`config.mk`:
```
export PLATFORM = ihp-sg13g2
export DESIGN_NAME = mult_seq_ctrl
export DESIGN_NICKNAME = d
export VERILOG_FILES = /design/src/rtl/mult_seq_pkg.sv /design/src/rtl/karatsuba_uint_mult.sv /design/src/rtl/mult_seq_ctrl.sv
export SDC_FILE = /design/constraint.sdc
export NUM_CORES = 1
export LEC_CHECK = 0
export ABC_AREA = 1
export BUFFER_PORTS_ARGS = -buffer_cell sg13g2_buf_4
export CAP_MARGIN = 25
export CORE_MARGIN = 20
export CORE_UTILIZATION = 60
export DETAILED_ROUTE_END_ITERATION = 12
export GPL_TIMING_DRIVEN = 1
export PLACE_DENSITY = 0.9
export SYNTH_ARGS = -nofsm -noshare
export SYNTH_HDL_FRONTEND = slang
export SYNTH_HIERARCHICAL = 1
export SYNTH_SLANG_ARGS = --single-unit
```
`constraint.sdc`:
```
create_clock -name clk -period 7.2 [get_ports clk]
set_clock_uncertainty 0.1 [all_clocks]
set_input_delay 0.36 -clock clk [delete_from_list [all_inputs] [get_ports clk]]
set_output_delay 0.36 -clock clk [all_outputs]
set_load 0.01 [all_outputs]
```
`src/rtl/mult_seq_pkg.sv`:
```
// Shared types and constants for the sequential multiplier controller.
package mult_seq_pkg;

  localparam int MULT_SEQ_W_DEFAULT = 16;

  typedef enum logic [2:0] {
    S_IDLE = 3'd0,
    S_LOW  = 3'd1,
    S_HIGH = 3'd2,
    S_MID  = 3'd3,
    S_COMB = 3'd4,
    S_DONE = 3'd5
  } mult_state_t;

endpackage

```
`src/rtl/karatsuba_uint_mult.sv`:
```
// Unsigned N x N -> 2N combinational multiplier, the single arithmetic
// multiplier shared by all passes of mult_seq_ctrl.
module karatsuba_uint_mult #(
  parameter int N = 8
) (
  input  logic [N-1:0]   x,
  input  logic [N-1:0]   y,
  output logic [2*N-1:0] z
);

  assign z = (2*N)'(x) * (2*N)'(y);

endmodule

```
`src/rtl/mult_seq_ctrl.sv`:
```
// Sequential W x W unsigned multiplier built from three W/2-bit passes of one
// shared multiplier (Karatsuba). Optional macro MULT_SEQ_ZERO_SKIP_EN skips
// the passes when either operand is zero.
//
// state  | meaning
// IDLE   | in_ready high, waiting for a request
// LOW    | register al*bl
// HIGH   | register ah*bh
// MID    | register sa*sb (low bits of the half sums)
// COMB   | combine partial products into p
// DONE   | out_valid high, wait for out_ready
module mult_seq_ctrl
  import mult_seq_pkg::*;
#(
  parameter int W = MULT_SEQ_W_DEFAULT
) (
  input  logic           clk,
  input  logic           rst_n,
  input  logic           in_valid,
  output logic           in_ready,
  input  logic [W-1:0]   a,
  input  logic [W-1:0]   b,
  output logic           out_valid,
  input  logic           out_ready,
  output logic [2*W-1:0] p,
  output logic           busy
);

  localparam int H = W / 2;

  mult_state_t state;

  logic [W-1:0] a_r, b_r;
  logic [W-1:0] lo_r, hi_r, mm_r;

  logic [H-1:0] al, ah, bl, bh;
  logic [H:0]   sum_a, sum_b;
  logic [H-1:0] sa, sb;
  logic         ca, cb;

  logic [H-1:0] mul_x, mul_y;
  logic [W-1:0] mul_z;

  logic [W+1:0]   cross_w, mid_w, mid_sub;
  logic [2*W-1:0] p_next;

  assign al = a_r[H-1:0];
  assign ah = a_r[W-1:H];
  assign bl = b_r[H-1:0];
  assign bh = b_r[W-1:H];

  assign sum_a = {1'b0, ah} + {1'b0, al};
  assign sum_b = {1'b0, bh} + {1'b0, bl};
  assign sa    = sum_a[H-1:0];
  assign sb    = sum_b[H-1:0];
  assign ca    = sum_a[H];
  assign cb    = sum_b[H];

  always_comb begin
    mul_x = '0;
    mul_y = '0;
    case (state)
      S_LOW:  begin mul_x = al; mul_y = bl; end
      S_HIGH: begin mul_x = ah; mul_y = bh; end
      S_MID:  begin mul_x = sa; mul_y = sb; end
      default: ;
    endcase
  end

  karatsuba_uint_mult #(.N(H)) u_mult (
    .x (mul_x),
    .y (mul_y),
    .z (mul_z)
  );

  // Restore the full (ah+al)*(bh+bl) from the truncated sums and their carries.
  assign cross_w = (W+2)'(ca ? sb : '0) + (W+2)'(cb ? sa : '0);
  assign mid_w   = (W+2)'(mm_r) + (cross_w << H) + ((W+2)'(ca & cb) << W);
  assign mid_sub = mid_w - (W+2)'(hi_r) - (W+2)'(lo_r);
  assign p_next  = {hi_r, {W{1'b0}}} + ((2*W)'(mid_sub) << H) + (2*W)'(lo_r);

  always_ff @(posedge clk or negedge rst_n) begin
    if (!rst_n) begin
      state     <= S_IDLE;
      a_r       <= '0;
      b_r       <= '0;
      lo_r      <= '0;
      hi_r      <= '0;
      mm_r      <= '0;
      p         <= '0;
      out_valid <= 1'b0;
      in_ready  <= 1'b1;
      busy      <= 1'b0;
    end else begin
      case (state)
        S_IDLE: begin
          if (in_valid) begin
            a_r      <= a;
            b_r      <= b;
            in_ready <= 1'b0;
            busy     <= 1'b1;
`ifdef MULT_SEQ_ZERO_SKIP_EN
            if (a == '0 || b == '0) begin
              p         <= '0;
              out_valid <= 1'b1;
              state     <= S_DONE;
            end else begin
              state <= S_LOW;
            end
`else
            state <= S_LOW;
`endif
          end
        end
        S_LOW: begin
          lo_r  <= mul_z;
          state <= S_HIGH;
        end
        S_HIGH: begin
          hi_r  <= mul_z;
          state <= S_MID;
        end
        S_MID: begin
          mm_r  <= mul_z;
          state <= S_COMB;
        end
        S_COMB: begin
          p         <= p_next;
          out_valid <= 1'b1;
          state     <= S_DONE;
        end
        S_DONE: begin
          if (out_ready) begin
            out_valid <= 1'b0;
            in_ready  <= 1'b1;
            busy      <= 1'b0;
            state     <= S_IDLE;
          end
        end
        default: begin
          out_valid <= 1'b0;
          in_ready  <= 1'b1;
          busy      <= 1'b0;
          state     <= S_IDLE;
        end
      endcase
    end
  end

endmodule

```
==> results.yml, run 1 <==
global_routing:
  grt_pass1_wl_microns: 61570
  grt_pass1_vias: 9492
  grt-ovfl-total: 0
  grt_max_degree: 17
  track_usage: 0.1124
  antenna_found_initial: 0
placement:
  dp_hpwl_microns: 28670
  portBuffers: 70
  dpl_cell_area_sq_mm: 0.01941
  globalplace.congestion: 0.5008
drt:
  antenna_left: 0
  vias_per_cell: 6.266
  vias: 9944
  drt-total-wl_microns: 38410
  firstDrtPassIters: 4
  initialDrtViolationCount: 770
  drc_errors: 0
  post_drt_wl_per_cell_microns: 24.20
clock_tree:
  cts_setup_buffers: 0
  cts_sinks: 118
  clockBufferDepth: 3
  ctsRootBufferMaster: "buf_8"
  tritoncts: "done"
  cts_hold_buf: 0
  numCtsBuffers: 49
  insertion_delay_ns: 0.38
  path_clk_slew_ns: 0.02
  htreeDepth: 5
  cts_resized: 0
worst_setup_path:
  cp.arrival_ns: 4.32
  critical_path_buf_inv_count: 1
  rr_startpoint: "b_r[8]$_DFFE_PN0P_"
  critPathMaxFanout: 8
  critPathSlowestCell: "o21ai_1"
  reg2reg_to: "hi_r[14]$_DFFE_PN0P_"
  cp_top_family: "simple AND/OR/NAND/NOR gates"
  cp_slowest_stage_delay_ns: 0.42
  reg2regPathDepth: 44
  end_kind: "flip-flop"
  worstSetupPathType: "reg -> reg"
  worstPathRequired_ns: 7.35
  crit_path_frequent_cell: "nand2_2"
  start_kind: "flip-flop"
  ff2ff_setup_slack_ns: 3.03
logic_synthesis:
  synth_area_sq_mm: 0.01857
  synth.top_cells.by_area: "dfrbpq_1 (31%), nand2_1 (11%), xnor2_1 (8.0%)"
  synth.top_cell.area_share: 0.3113
  synth_nets: 1490
  synth_ff_type: "dfrbpq_1"
  synth_cell_types: 32
  yosysWarnings: 4
  yosysTopAreaCell: "dfrbpq_1"
  ys_ff_latch: 118
  ys_seq_area_frac: 0.3113
  syn_avg_cell_area_sq_um: 12.77
  netlist_instances: 1454
timing:
  maxSlewHeadroom: 0.7646
  slew_viol_final: 0
  drv_fanout: 1
  final.min_clock_period_ns: 4.167
  grt_setup_unrepaired: "no"
  tightest_slew_ns: 0.5903
  max_freq_mhz: 240.0
  period_share: 0.5788
  setup_viol: 0
  hold_viol_final: 0
  setup_tns_ns: 0
finish:
  fill_cells: 1350
  design_area_sq_mm: 0.02097
  drive_gt1_frac: 0.1752
  nets: 1615
  antenna_cells: 0
  fin_util: 0.7016
  syn2layout_area_growth_pct: 12.90
die:
  rows: 45
  core-area_sq_mm: 0.02988
  io_pins: 71
  taps: 0
  die_height_microns: 215.9
  chipWidth_microns: 215.9
  die_area_sq_mm: 0.04663
  start_util: 0.6215
min_path:
  min_from: "b[10]"
  min_path_cells: 3
  min_to: "b_r[10]$_DFFE_PN0P_"
  hp-class: "in -> reg"
outcome:
  violations: "fanout limit"
  outcome: "complete, but fails checks"
flow_run:
  maxCapViolations: 0
final cells by class:
cell class	instances	area (sq um)	area share
Multi-Input combinational cell	1134	11380	0.5426
Clock buffer	49	1504	0.07174
Timing Repair Buffer	118	1364	0.06507
Inverter	158	887.2	0.04232
Clock inverter	10	54.43	0.002596
Sequential cell	118	5781	0.2757
how the worst max path moves through the flow:
stage	startpoint	endpoint	slack [ns]	cells past startpoint
floorplan	b_r[8]$_DFFE_PN0P_	lo_r[14]$_DFFE_PN0P_	3.93	39
global placement	b_r[8]$_DFFE_PN0P_	hi_r[14]$_DFFE_PN0P_	3.44	36
detailed placement	b_r[8]$_DFFE_PN0P_	lo_r[12]$_DFFE_PN0P_	3.25	36
CTS	b_r[0]$_DFFE_PN0P_	hi_r[14]$_DFFE_PN0P_	3.10	37
global route	b_r[8]$_DFFE_PN0P_	hi_r[14]$_DFFE_PN0P_	2.71	44
finish	b_r[8]$_DFFE_PN0P_	hi_r[14]$_DFFE_PN0P_	3.03	44
flip-flops by register name (all words and copies together), names as in the netlist:
register / cells
a_r: 16
b_r: 16
busy: 1
hi_r: 16
in_ready: 1
lo_r: 16
mm_r: 16
out_valid: 1
p: 32
state: 3
tightest hold or removal path: stages:
cell,delay (ns)
buf_4,0.06
nor2_1,0.06
a21oi_1,0.03
layer usage:
metal	share of wire	global-route usage	vias up	routed length, microns
Metal1	-	-	4948	-
Metal2	0.54	0.3040	4503	20750
Metal3	0.39	0.1564	482	14790
Metal4	0.072	0.006019	11	2772
Metal5	0.0026	0	-	100
metrics by stage:
| stage | hold WS [ns] | std cells | setup WS, ns |
|---|---|---|---|
| finish | 0.07801 | 1587 | 3.033 |
| global route | 0.06939 | 1587 | 2.707 |
| CTS | 0.04999 | 1587 | 3.098 |
| detailed placement | 0.1867 | 1528 | 3.253 |
| global placement | 0.1812 | 1528 | 3.438 |
| floorplan | 0.1936 | 1454 | 3.933 |
cells in the final DEF, fill, tap and decap left out, types with 6 or more instances in the layout:
| cell type | Yosys | layout |
|---|---|---|
| inv_1 | 149 | 159 |
| xnor2_1 | 102 | 102 |
| nand2_2 | 132 | 132 |
| nor2_1 | 107 | 107 |
| buf_4 | 2 | 70 |
| buf_8 | 9 | 33 |
| buf_16 | 1 | 16 |
| mux2_1 | 47 | 47 |
| nand3_1 | 110 | 110 |
| a21oi_2 | 9 | 9 |
| buf_1 | 27 | 48 |
| nor2b_1 | 28 | 28 |
| nand2b_1 | 41 | 41 |
| and2_1 | 7 | 7 |
| inv_2 | 6 | 6 |
| xor2_1 | 82 | 82 |
| dfrbpq_1 | 118 | 118 |
| a22oi_1 | 18 | 18 |
| a21oi_1 | 80 | 80 |
| nand2_1 | 282 | 282 |
| o21ai_1 | 69 | 69 |
cells in the mapped netlist (3+ instances only):
cell,number
xor2_1,82
and2_1,7
nand2b_1,41
nand2_2,132
nand2_1,282
xnor2_1,102
nor3_1,3
nor2_2,5
a21oi_1,80
o21ai_1,69
a22oi_1,18
inv_2,6
inv_1,149
buf_1,27
nor2b_1,28
inv_4,3
nand3b_1,3
dfrbpq_1,118
nor2_1,107
buf_8,9
nand3_1,110
mux2_1,47
a21oi_2,9
buf_2,5
cell families (layout without fill, tap and decap cells):
group,count (synthesis),count (layout),share of synthesized area
multiplexers,47,47,0.04592
AO/OA/AOI/OAI,178,178,0.09170
XOR/XNOR,184,184,0.1438
buffers and inverters,202,335,0.07620
AND/OR/NAND/NOR,725,725,0.3311
flip-flops,118,118,0.3113
Power of run 1 is left out: the tool's default activity adds up to more than one toggle a clock period on the data nets, which glitch-free logic cannot reach.
==> run 2, diff against run 1 <==
Settings changed: CORE_UTILIZATION 60 to 57, PLACE_DENSITY 0.9 to 0.89.
Clock period 7.2 ns to 3.6 ns, I/O delays scaled along.
==> run 2 against run 1 <==
  * The flow finishes with violations (fanout limit, setup timing)
  * Clock-buffer cell count stayed put
  * Core utilization grew 0.64 points
  * Cell area grew 8.0%
  * Die area increased by 4.3%
  * Cell count up 9.4%
  * Routed wire length rose by 26%
  * Global-route usage rose by 0.92 points
  * Flip-flop and latch count unchanged
  * Critical path depth grew 1
  * Via count is 17% higher
  * Maximum frequency is 1.2% higher
  * Critical path type unchanged
  * Largest cell class unchanged
==> results.yml, run 2 (same netlist as run 1, synthesis figures left out) <==
drt:
  metal4_length_microns: 8629
  drt-total-wl_microns: 48480
  post_drt_wl_per_cell_microns: 27.93
  firstDrtPassIters: 5
  antenna_left: 0
  initialDrtViolationCount: 1276
  wl_metal3_microns: 16680
  vias_per_cell: 6.677
  drc_errors: 0
  vias: 11590
  wl_metal2_microns: 23030
die:
  die_height_microns: 220.5
  core-area_sq_mm: 0.03198
  rows: 47
  chipWidth_microns: 220.5
  io_pins: 71
  taps: 0
  die_area_sq_mm: 0.04862
  start_util: 0.5808
flow_run:
  maxCapViolations: 0
global_routing:
  grt_pass1_vias: 10090
  grt_max_degree: 17
  grt-ovfl-total: 0
  antenna_found_initial: 0
  track_usage: 0.1216
  grt_pass1_wl_microns: 68590
clock_tree:
  ctsRootBufferMaster: "buf_8"
  tritoncts: "done"
  clockBufferDepth: 3
  htreeDepth: 5
  cts_sinks: 118
  path_clk_slew_ns: 0.03
  insertion_delay_ns: 0.38
  numCtsBuffers: 49
worst_setup_path:
  start_kind: "flip-flop"
  ff2ff_setup_slack_ns: -0.52
  worstSetupPathType: "reg -> reg"
  critPathSlowestCell: "dfrbpq_2"
  crit_path_start: "b_r[1]$_DFFE_PN0P_"
  crit_path_frequent_cell: "nand2_2"
  reg2regPathDepth: 45
  end_kind: "flip-flop"
  cp_slowest_stage_delay_ns: 0.20
  reg2reg_to: "lo_r[15]$_DFFE_PN0P_"
  critPathMaxFanout: 8
  worstPathRequired_ns: 3.73
  cp.arrival_ns: 4.25
  cp-endpoint: "lo_r[15]$_DFFE_PN0P_"
  rr_startpoint: "b_r[1]$_DFFE_PN0P_"
placement:
  pre_cts_ws_ns: -0.09172
  dp_hpwl_microns: 28910
  dpl_cell_area_sq_mm: 0.01967
  portBuffers: 70
  globalplace.congestion: 0.5090
timing:
  tightest_slew_ns: 0.5251
  max_freq_mhz: 242.9
  slew_viol_final: 0
  setup_viol: 33
  drv_fanout: 1
  whs_ns: 0.05831
  maxSlewHeadroom: 0.7906
  period_share: 1.143
  worst_slack_ns: -0.5164
  grt_setup_unrepaired: "yes"
  final.min_clock_period_ns: 4.116
  hold_viol_final: 0
finish:
  design_area_sq_mm: 0.02264
  final_common_cell: "nand2_1"
  antenna_cells: 0
  syn2layout_area_growth_pct: 21.92
  fin_util: 0.7081
  regMostFlops: "p"
  drive_gt1_frac: 0.2028
  layout_common_cells: "nand2_1 (255), nand2_2 (159), inv_1 (155)"
  nets: 1764
  fill_cells: 1293
  largest_register_ffs: 32
outcome:
  violations: "fanout limit, setup timing"
  outcome: "complete, but fails checks"
min_path:
  hp-class: "in -> reg"
## run 2: cell count changes in the layout (fill, tap and decap cells not counted), sizes merged
| cell | before | now |
|---|---|---|
| buf | 167 | 281 |
| dlygate4sd3 | 0 | 35 |
## run 2: critical path: cells and delay by family, from the launching register on
| kind | cells | cell delay [ns] |
|---|---|---|
| xor+xnor | 1 | 0.18 |
| flops | 1 | 0.20 |
| simple gates | 34 | 2.42 |
| buf+inv | 7 | 0.73 |
| compound gates | 3 | 0.36 |
## run 2: how the worst min path moves through the flow
| stage | from | endpoint | slack [ns] | cells past startpoint |
|---|---|---|---|---|
| after CTS | in_valid | b_r[2]$_DFFE_PN0P_ | 0.04 | 3 |
| after detailed placement | p[1]$_DFFE_PN0P_ | p[1]$_DFFE_PN0P_ | 0.18 | 2 |
| final | in_valid | b_r[2]$_DFFE_PN0P_ | 0.06 | 3 |
| after global routing | in_valid | b_r[2]$_DFFE_PN0P_ | 0.07 | 3 |
| after global placement | p[4]$_DFFE_PN0P_ | p[4]$_DFFE_PN0P_ | 0.18 | 2 |
| after floorplan | rst_n | a_r[0]$_DFFE_PN0P_ | 0.18 | 0 |
## run 2: final cells by class
class,count,area (sq um),area share
flip-flops and latches,118,5793,0.2558
multi-input cells,1134,11550,0.5100
inverters,158,894.5,0.03950
repair buffers,267,2849,0.1258
clock buffers,49,1504,0.06643
clock inverters,10,54.43,0.002404
## run 2: repair_timing
action                                  4_1_cts  5_1_grt
pin swaps                                    27       65
setup buffers                                39       54
endpoints found under the setup margin       19       36
gates resized for setup                      13       47
hold endpoints to repair                     39        0
hold buffers                                 35        0
## run 2: metrics by stage
step                      std cells  TNS [ns]
after floorplan                1454         0
after global placement         1561         0
after detailed placement       1561   -0.4015
after CTS                      1694         0
after global routing           1736    -15.46
final                          1736    -9.676
## run 2: routing by layer
| layer | vias to the layer above | track usage | share of wire |
|---|---|---|---|
| Metal1 | 5230 | - | - |
| Metal2 | 5282 | 0.3258 | 0.48 |
| Metal3 | 1054 | 0.1553 | 0.34 |
| Metal4 | 26 | 0.02868 | 0.18 |
| Metal5 | - | 0 | 0.0028 |
Power of run 2 is left out for the same reason.
==> run 3, diff against run 2 <==
Settings changed: CORE_MARGIN 20 to not set.
==> run 3 against run 2 <==
  * The flow still finishes with violations (fanout limit, setup timing)
  * Die area down 4.5%
  * Register-to-register slack worse by 0.05 ns
  * Worst setup slack worse by 0.053 ns
==> results.yml, run 3 (same netlist as run 1, synthesis figures left out) <==
outcome:
  outcome: "complete, but fails checks"
  violations: "fanout limit, setup timing"
drt:
  drt-total-wl_microns: 53810
  vias: 12360
  post_drt_wl_per_cell_microns: 29.85
  vias_per_cell: 6.855
  wl_metal2_microns: 24240
  antenna_left: 0
  drc_errors: 0
  firstDrtPassIters: 5
  metal4_length_microns: 11310
  wl_metal3_microns: 17910
  initialDrtViolationCount: 1448
die:
  start_util: 0.5808
  chipWidth_microns: 215.5
  rows: 47
  io_pins: 71
  taps: 0
  die_area_sq_mm: 0.04644
  die_height_microns: 215.5
  core-area_sq_mm: 0.03198
clock_tree:
  clockBufferDepth: 3
  ctsRootBufferMaster: "buf_8"
  numCtsBuffers: 49
  tritoncts: "done"
  cts_sinks: 118
  insertion_delay_ns: 0.38
  htreeDepth: 5
  path_clk_slew_ns: 0.03
finish:
  drive_gt1_frac: 0.2207
  fill_cells: 1225
  register_area_sq_mm: 0.005802
  final_common_cell: "nand2_1"
  regMostFlops: "p"
  largest_register_ffs: 32
  multiInputGateArea_sq_mm: 0.01165
  stdcell_count: 1803
  layout_common_cells: "nand2_1 (236), buf_1 (194), nand2_2 (178)"
  syn2layout_area_growth_pct: 25.30
  antenna_cells: 0
  nets: 1831
worst_setup_path:
  worstPathRequired_ns: 3.76
  ff2ff_setup_slack_ns: -0.57
  cp_slowest_stage_delay_ns: 0.21
  worstSetupPathType: "reg -> reg"
  start_kind: "flip-flop"
  cp.arrival_ns: 4.32
  critPathMaxFanout: 5
  end_kind: "flip-flop"
  crit_path_frequent_cell: "nand2_2"
  critPathSlowestCell: "dfrbpq_2"
placement:
  globalplace.congestion: 0.4896
  dpl.cell_count: 1559
  dp_hpwl_microns: 28900
  portBuffers: 70
timing:
  setup_viol: 33
  drv_fanout: 1
  grt_setup_unrepaired: "yes"
  final.min_clock_period_ns: 4.169
  tightest_slew_ns: 0.4435
  slew_viol_final: 0
  maxSlewHeadroom: 0.8231
  max_freq_mhz: 239.9
  worst_slack_ns: -0.5689
  period_share: 1.158
  hold_viol_final: 0
global_routing:
  track_usage: 0.1368
  antenna_found_initial: 0
  grt_pass1_vias: 10620
  grt-ovfl-total: 0
  grt_max_degree: 17
  grt_pass1_wl_microns: 72890
flow_run:
  maxCapViolations: 0
min_path:
  hp-class: "reg -> reg"
run 3: cell types whose count changed in the layout (fill, tap and decap cells not counted), moves of 5 or more:
| cell | before | now |
|---|---|---|
| buf_1 | 141 | 194 |
| buf_2 | 14 | 28 |
| dfrbpq_1 | 111 | 106 |
| dfrbpq_2 | 7 | 12 |
| nand2_1 | 255 | 236 |
| nand2_2 | 159 | 178 |
run 3: critical path: cells and delay by family, from the launching register on:
| family | cells | cell delay [ns] |
|---|---|---|
| xor gates and xnor gates | 3 | 0.35 |
| AOI/OAI and AO/OA | 2 | 0.29 |
| and+or+nand+nor | 26 | 2.24 |
| muxes | 1 | 0.14 |
| DFF | 1 | 0.21 |
| buffers and inverters | 7 | 0.74 |
run 3: worst paths after layout:
check | end | cells past startpoint | start
min in group asynchronous | p[23]$_DFFE_PN0P_ | 2 | rst_n
max reg2reg | hi_r[14]$_DFFE_PN0P_ | 39 | b_r[1]$_DFFE_PN0P_
min | p[7]$_DFFE_PN0P_ | 2 | p[7]$_DFFE_PN0P_
min reg2reg | p[7]$_DFFE_PN0P_ | 2 | p[7]$_DFFE_PN0P_
max | hi_r[14]$_DFFE_PN0P_ | 39 | b_r[1]$_DFFE_PN0P_
max in group asynchronous | p[13]$_DFFE_PN0P_ | 5 | rst_n
run 3: area by class of cell:
class | instances | area share
Sequential cell | 118 | 0.2493
Inverter | 158 | 0.03844
Multi-Input combinational cell | 1134 | 0.5005
Clock inverter | 10 | 0.002339
Timing Repair Buffer | 334 | 0.1448
Clock buffer | 49 | 0.06463
run 3: routing by layer:
| layer | GRT usage | up-vias | share of wire |
|---|---|---|---|
| Metal5 | 0 | - | 0.0066 |
| Metal4 | 0.04122 | 65 | 0.21 |
| Metal3 | 0.1695 | 1336 | 0.33 |
| Metal2 | 0.3615 | 5563 | 0.45 |
| Metal1 | - | 5396 | - |
run 3: what timing repair did:
item | 4_1_cts | 5_1_grt
pin swaps | 25 | 94
hold endpoints to repair | 37 | 0
hold buffers | 35 | 0
endpoints found under the setup margin | 16 | 33
resized for setup | 28 | 76
setup buffers | 71 | 94
run 3: through the flow:
step             util  setup slack, ns  hold slack (ns)  cell area [sq um]    TNS, ns
6_report       0.7277          -0.5689           0.1938              23270     -12.30
5_1_grt        0.7277          -0.7058           0.2109              23270     -17.79
4_1_cts        0.7006        -0.009459           0.1980              22400  -0.009459
3_5_place_dp   0.6148          -0.1163           0.1845              19660    -0.5300
3_3_place_gp   0.6148          0.03675           0.1828              19660          0
2_1_floorplan       -           0.3330           0.1770              18570          0
Power of run 3 is left out for the same reason.
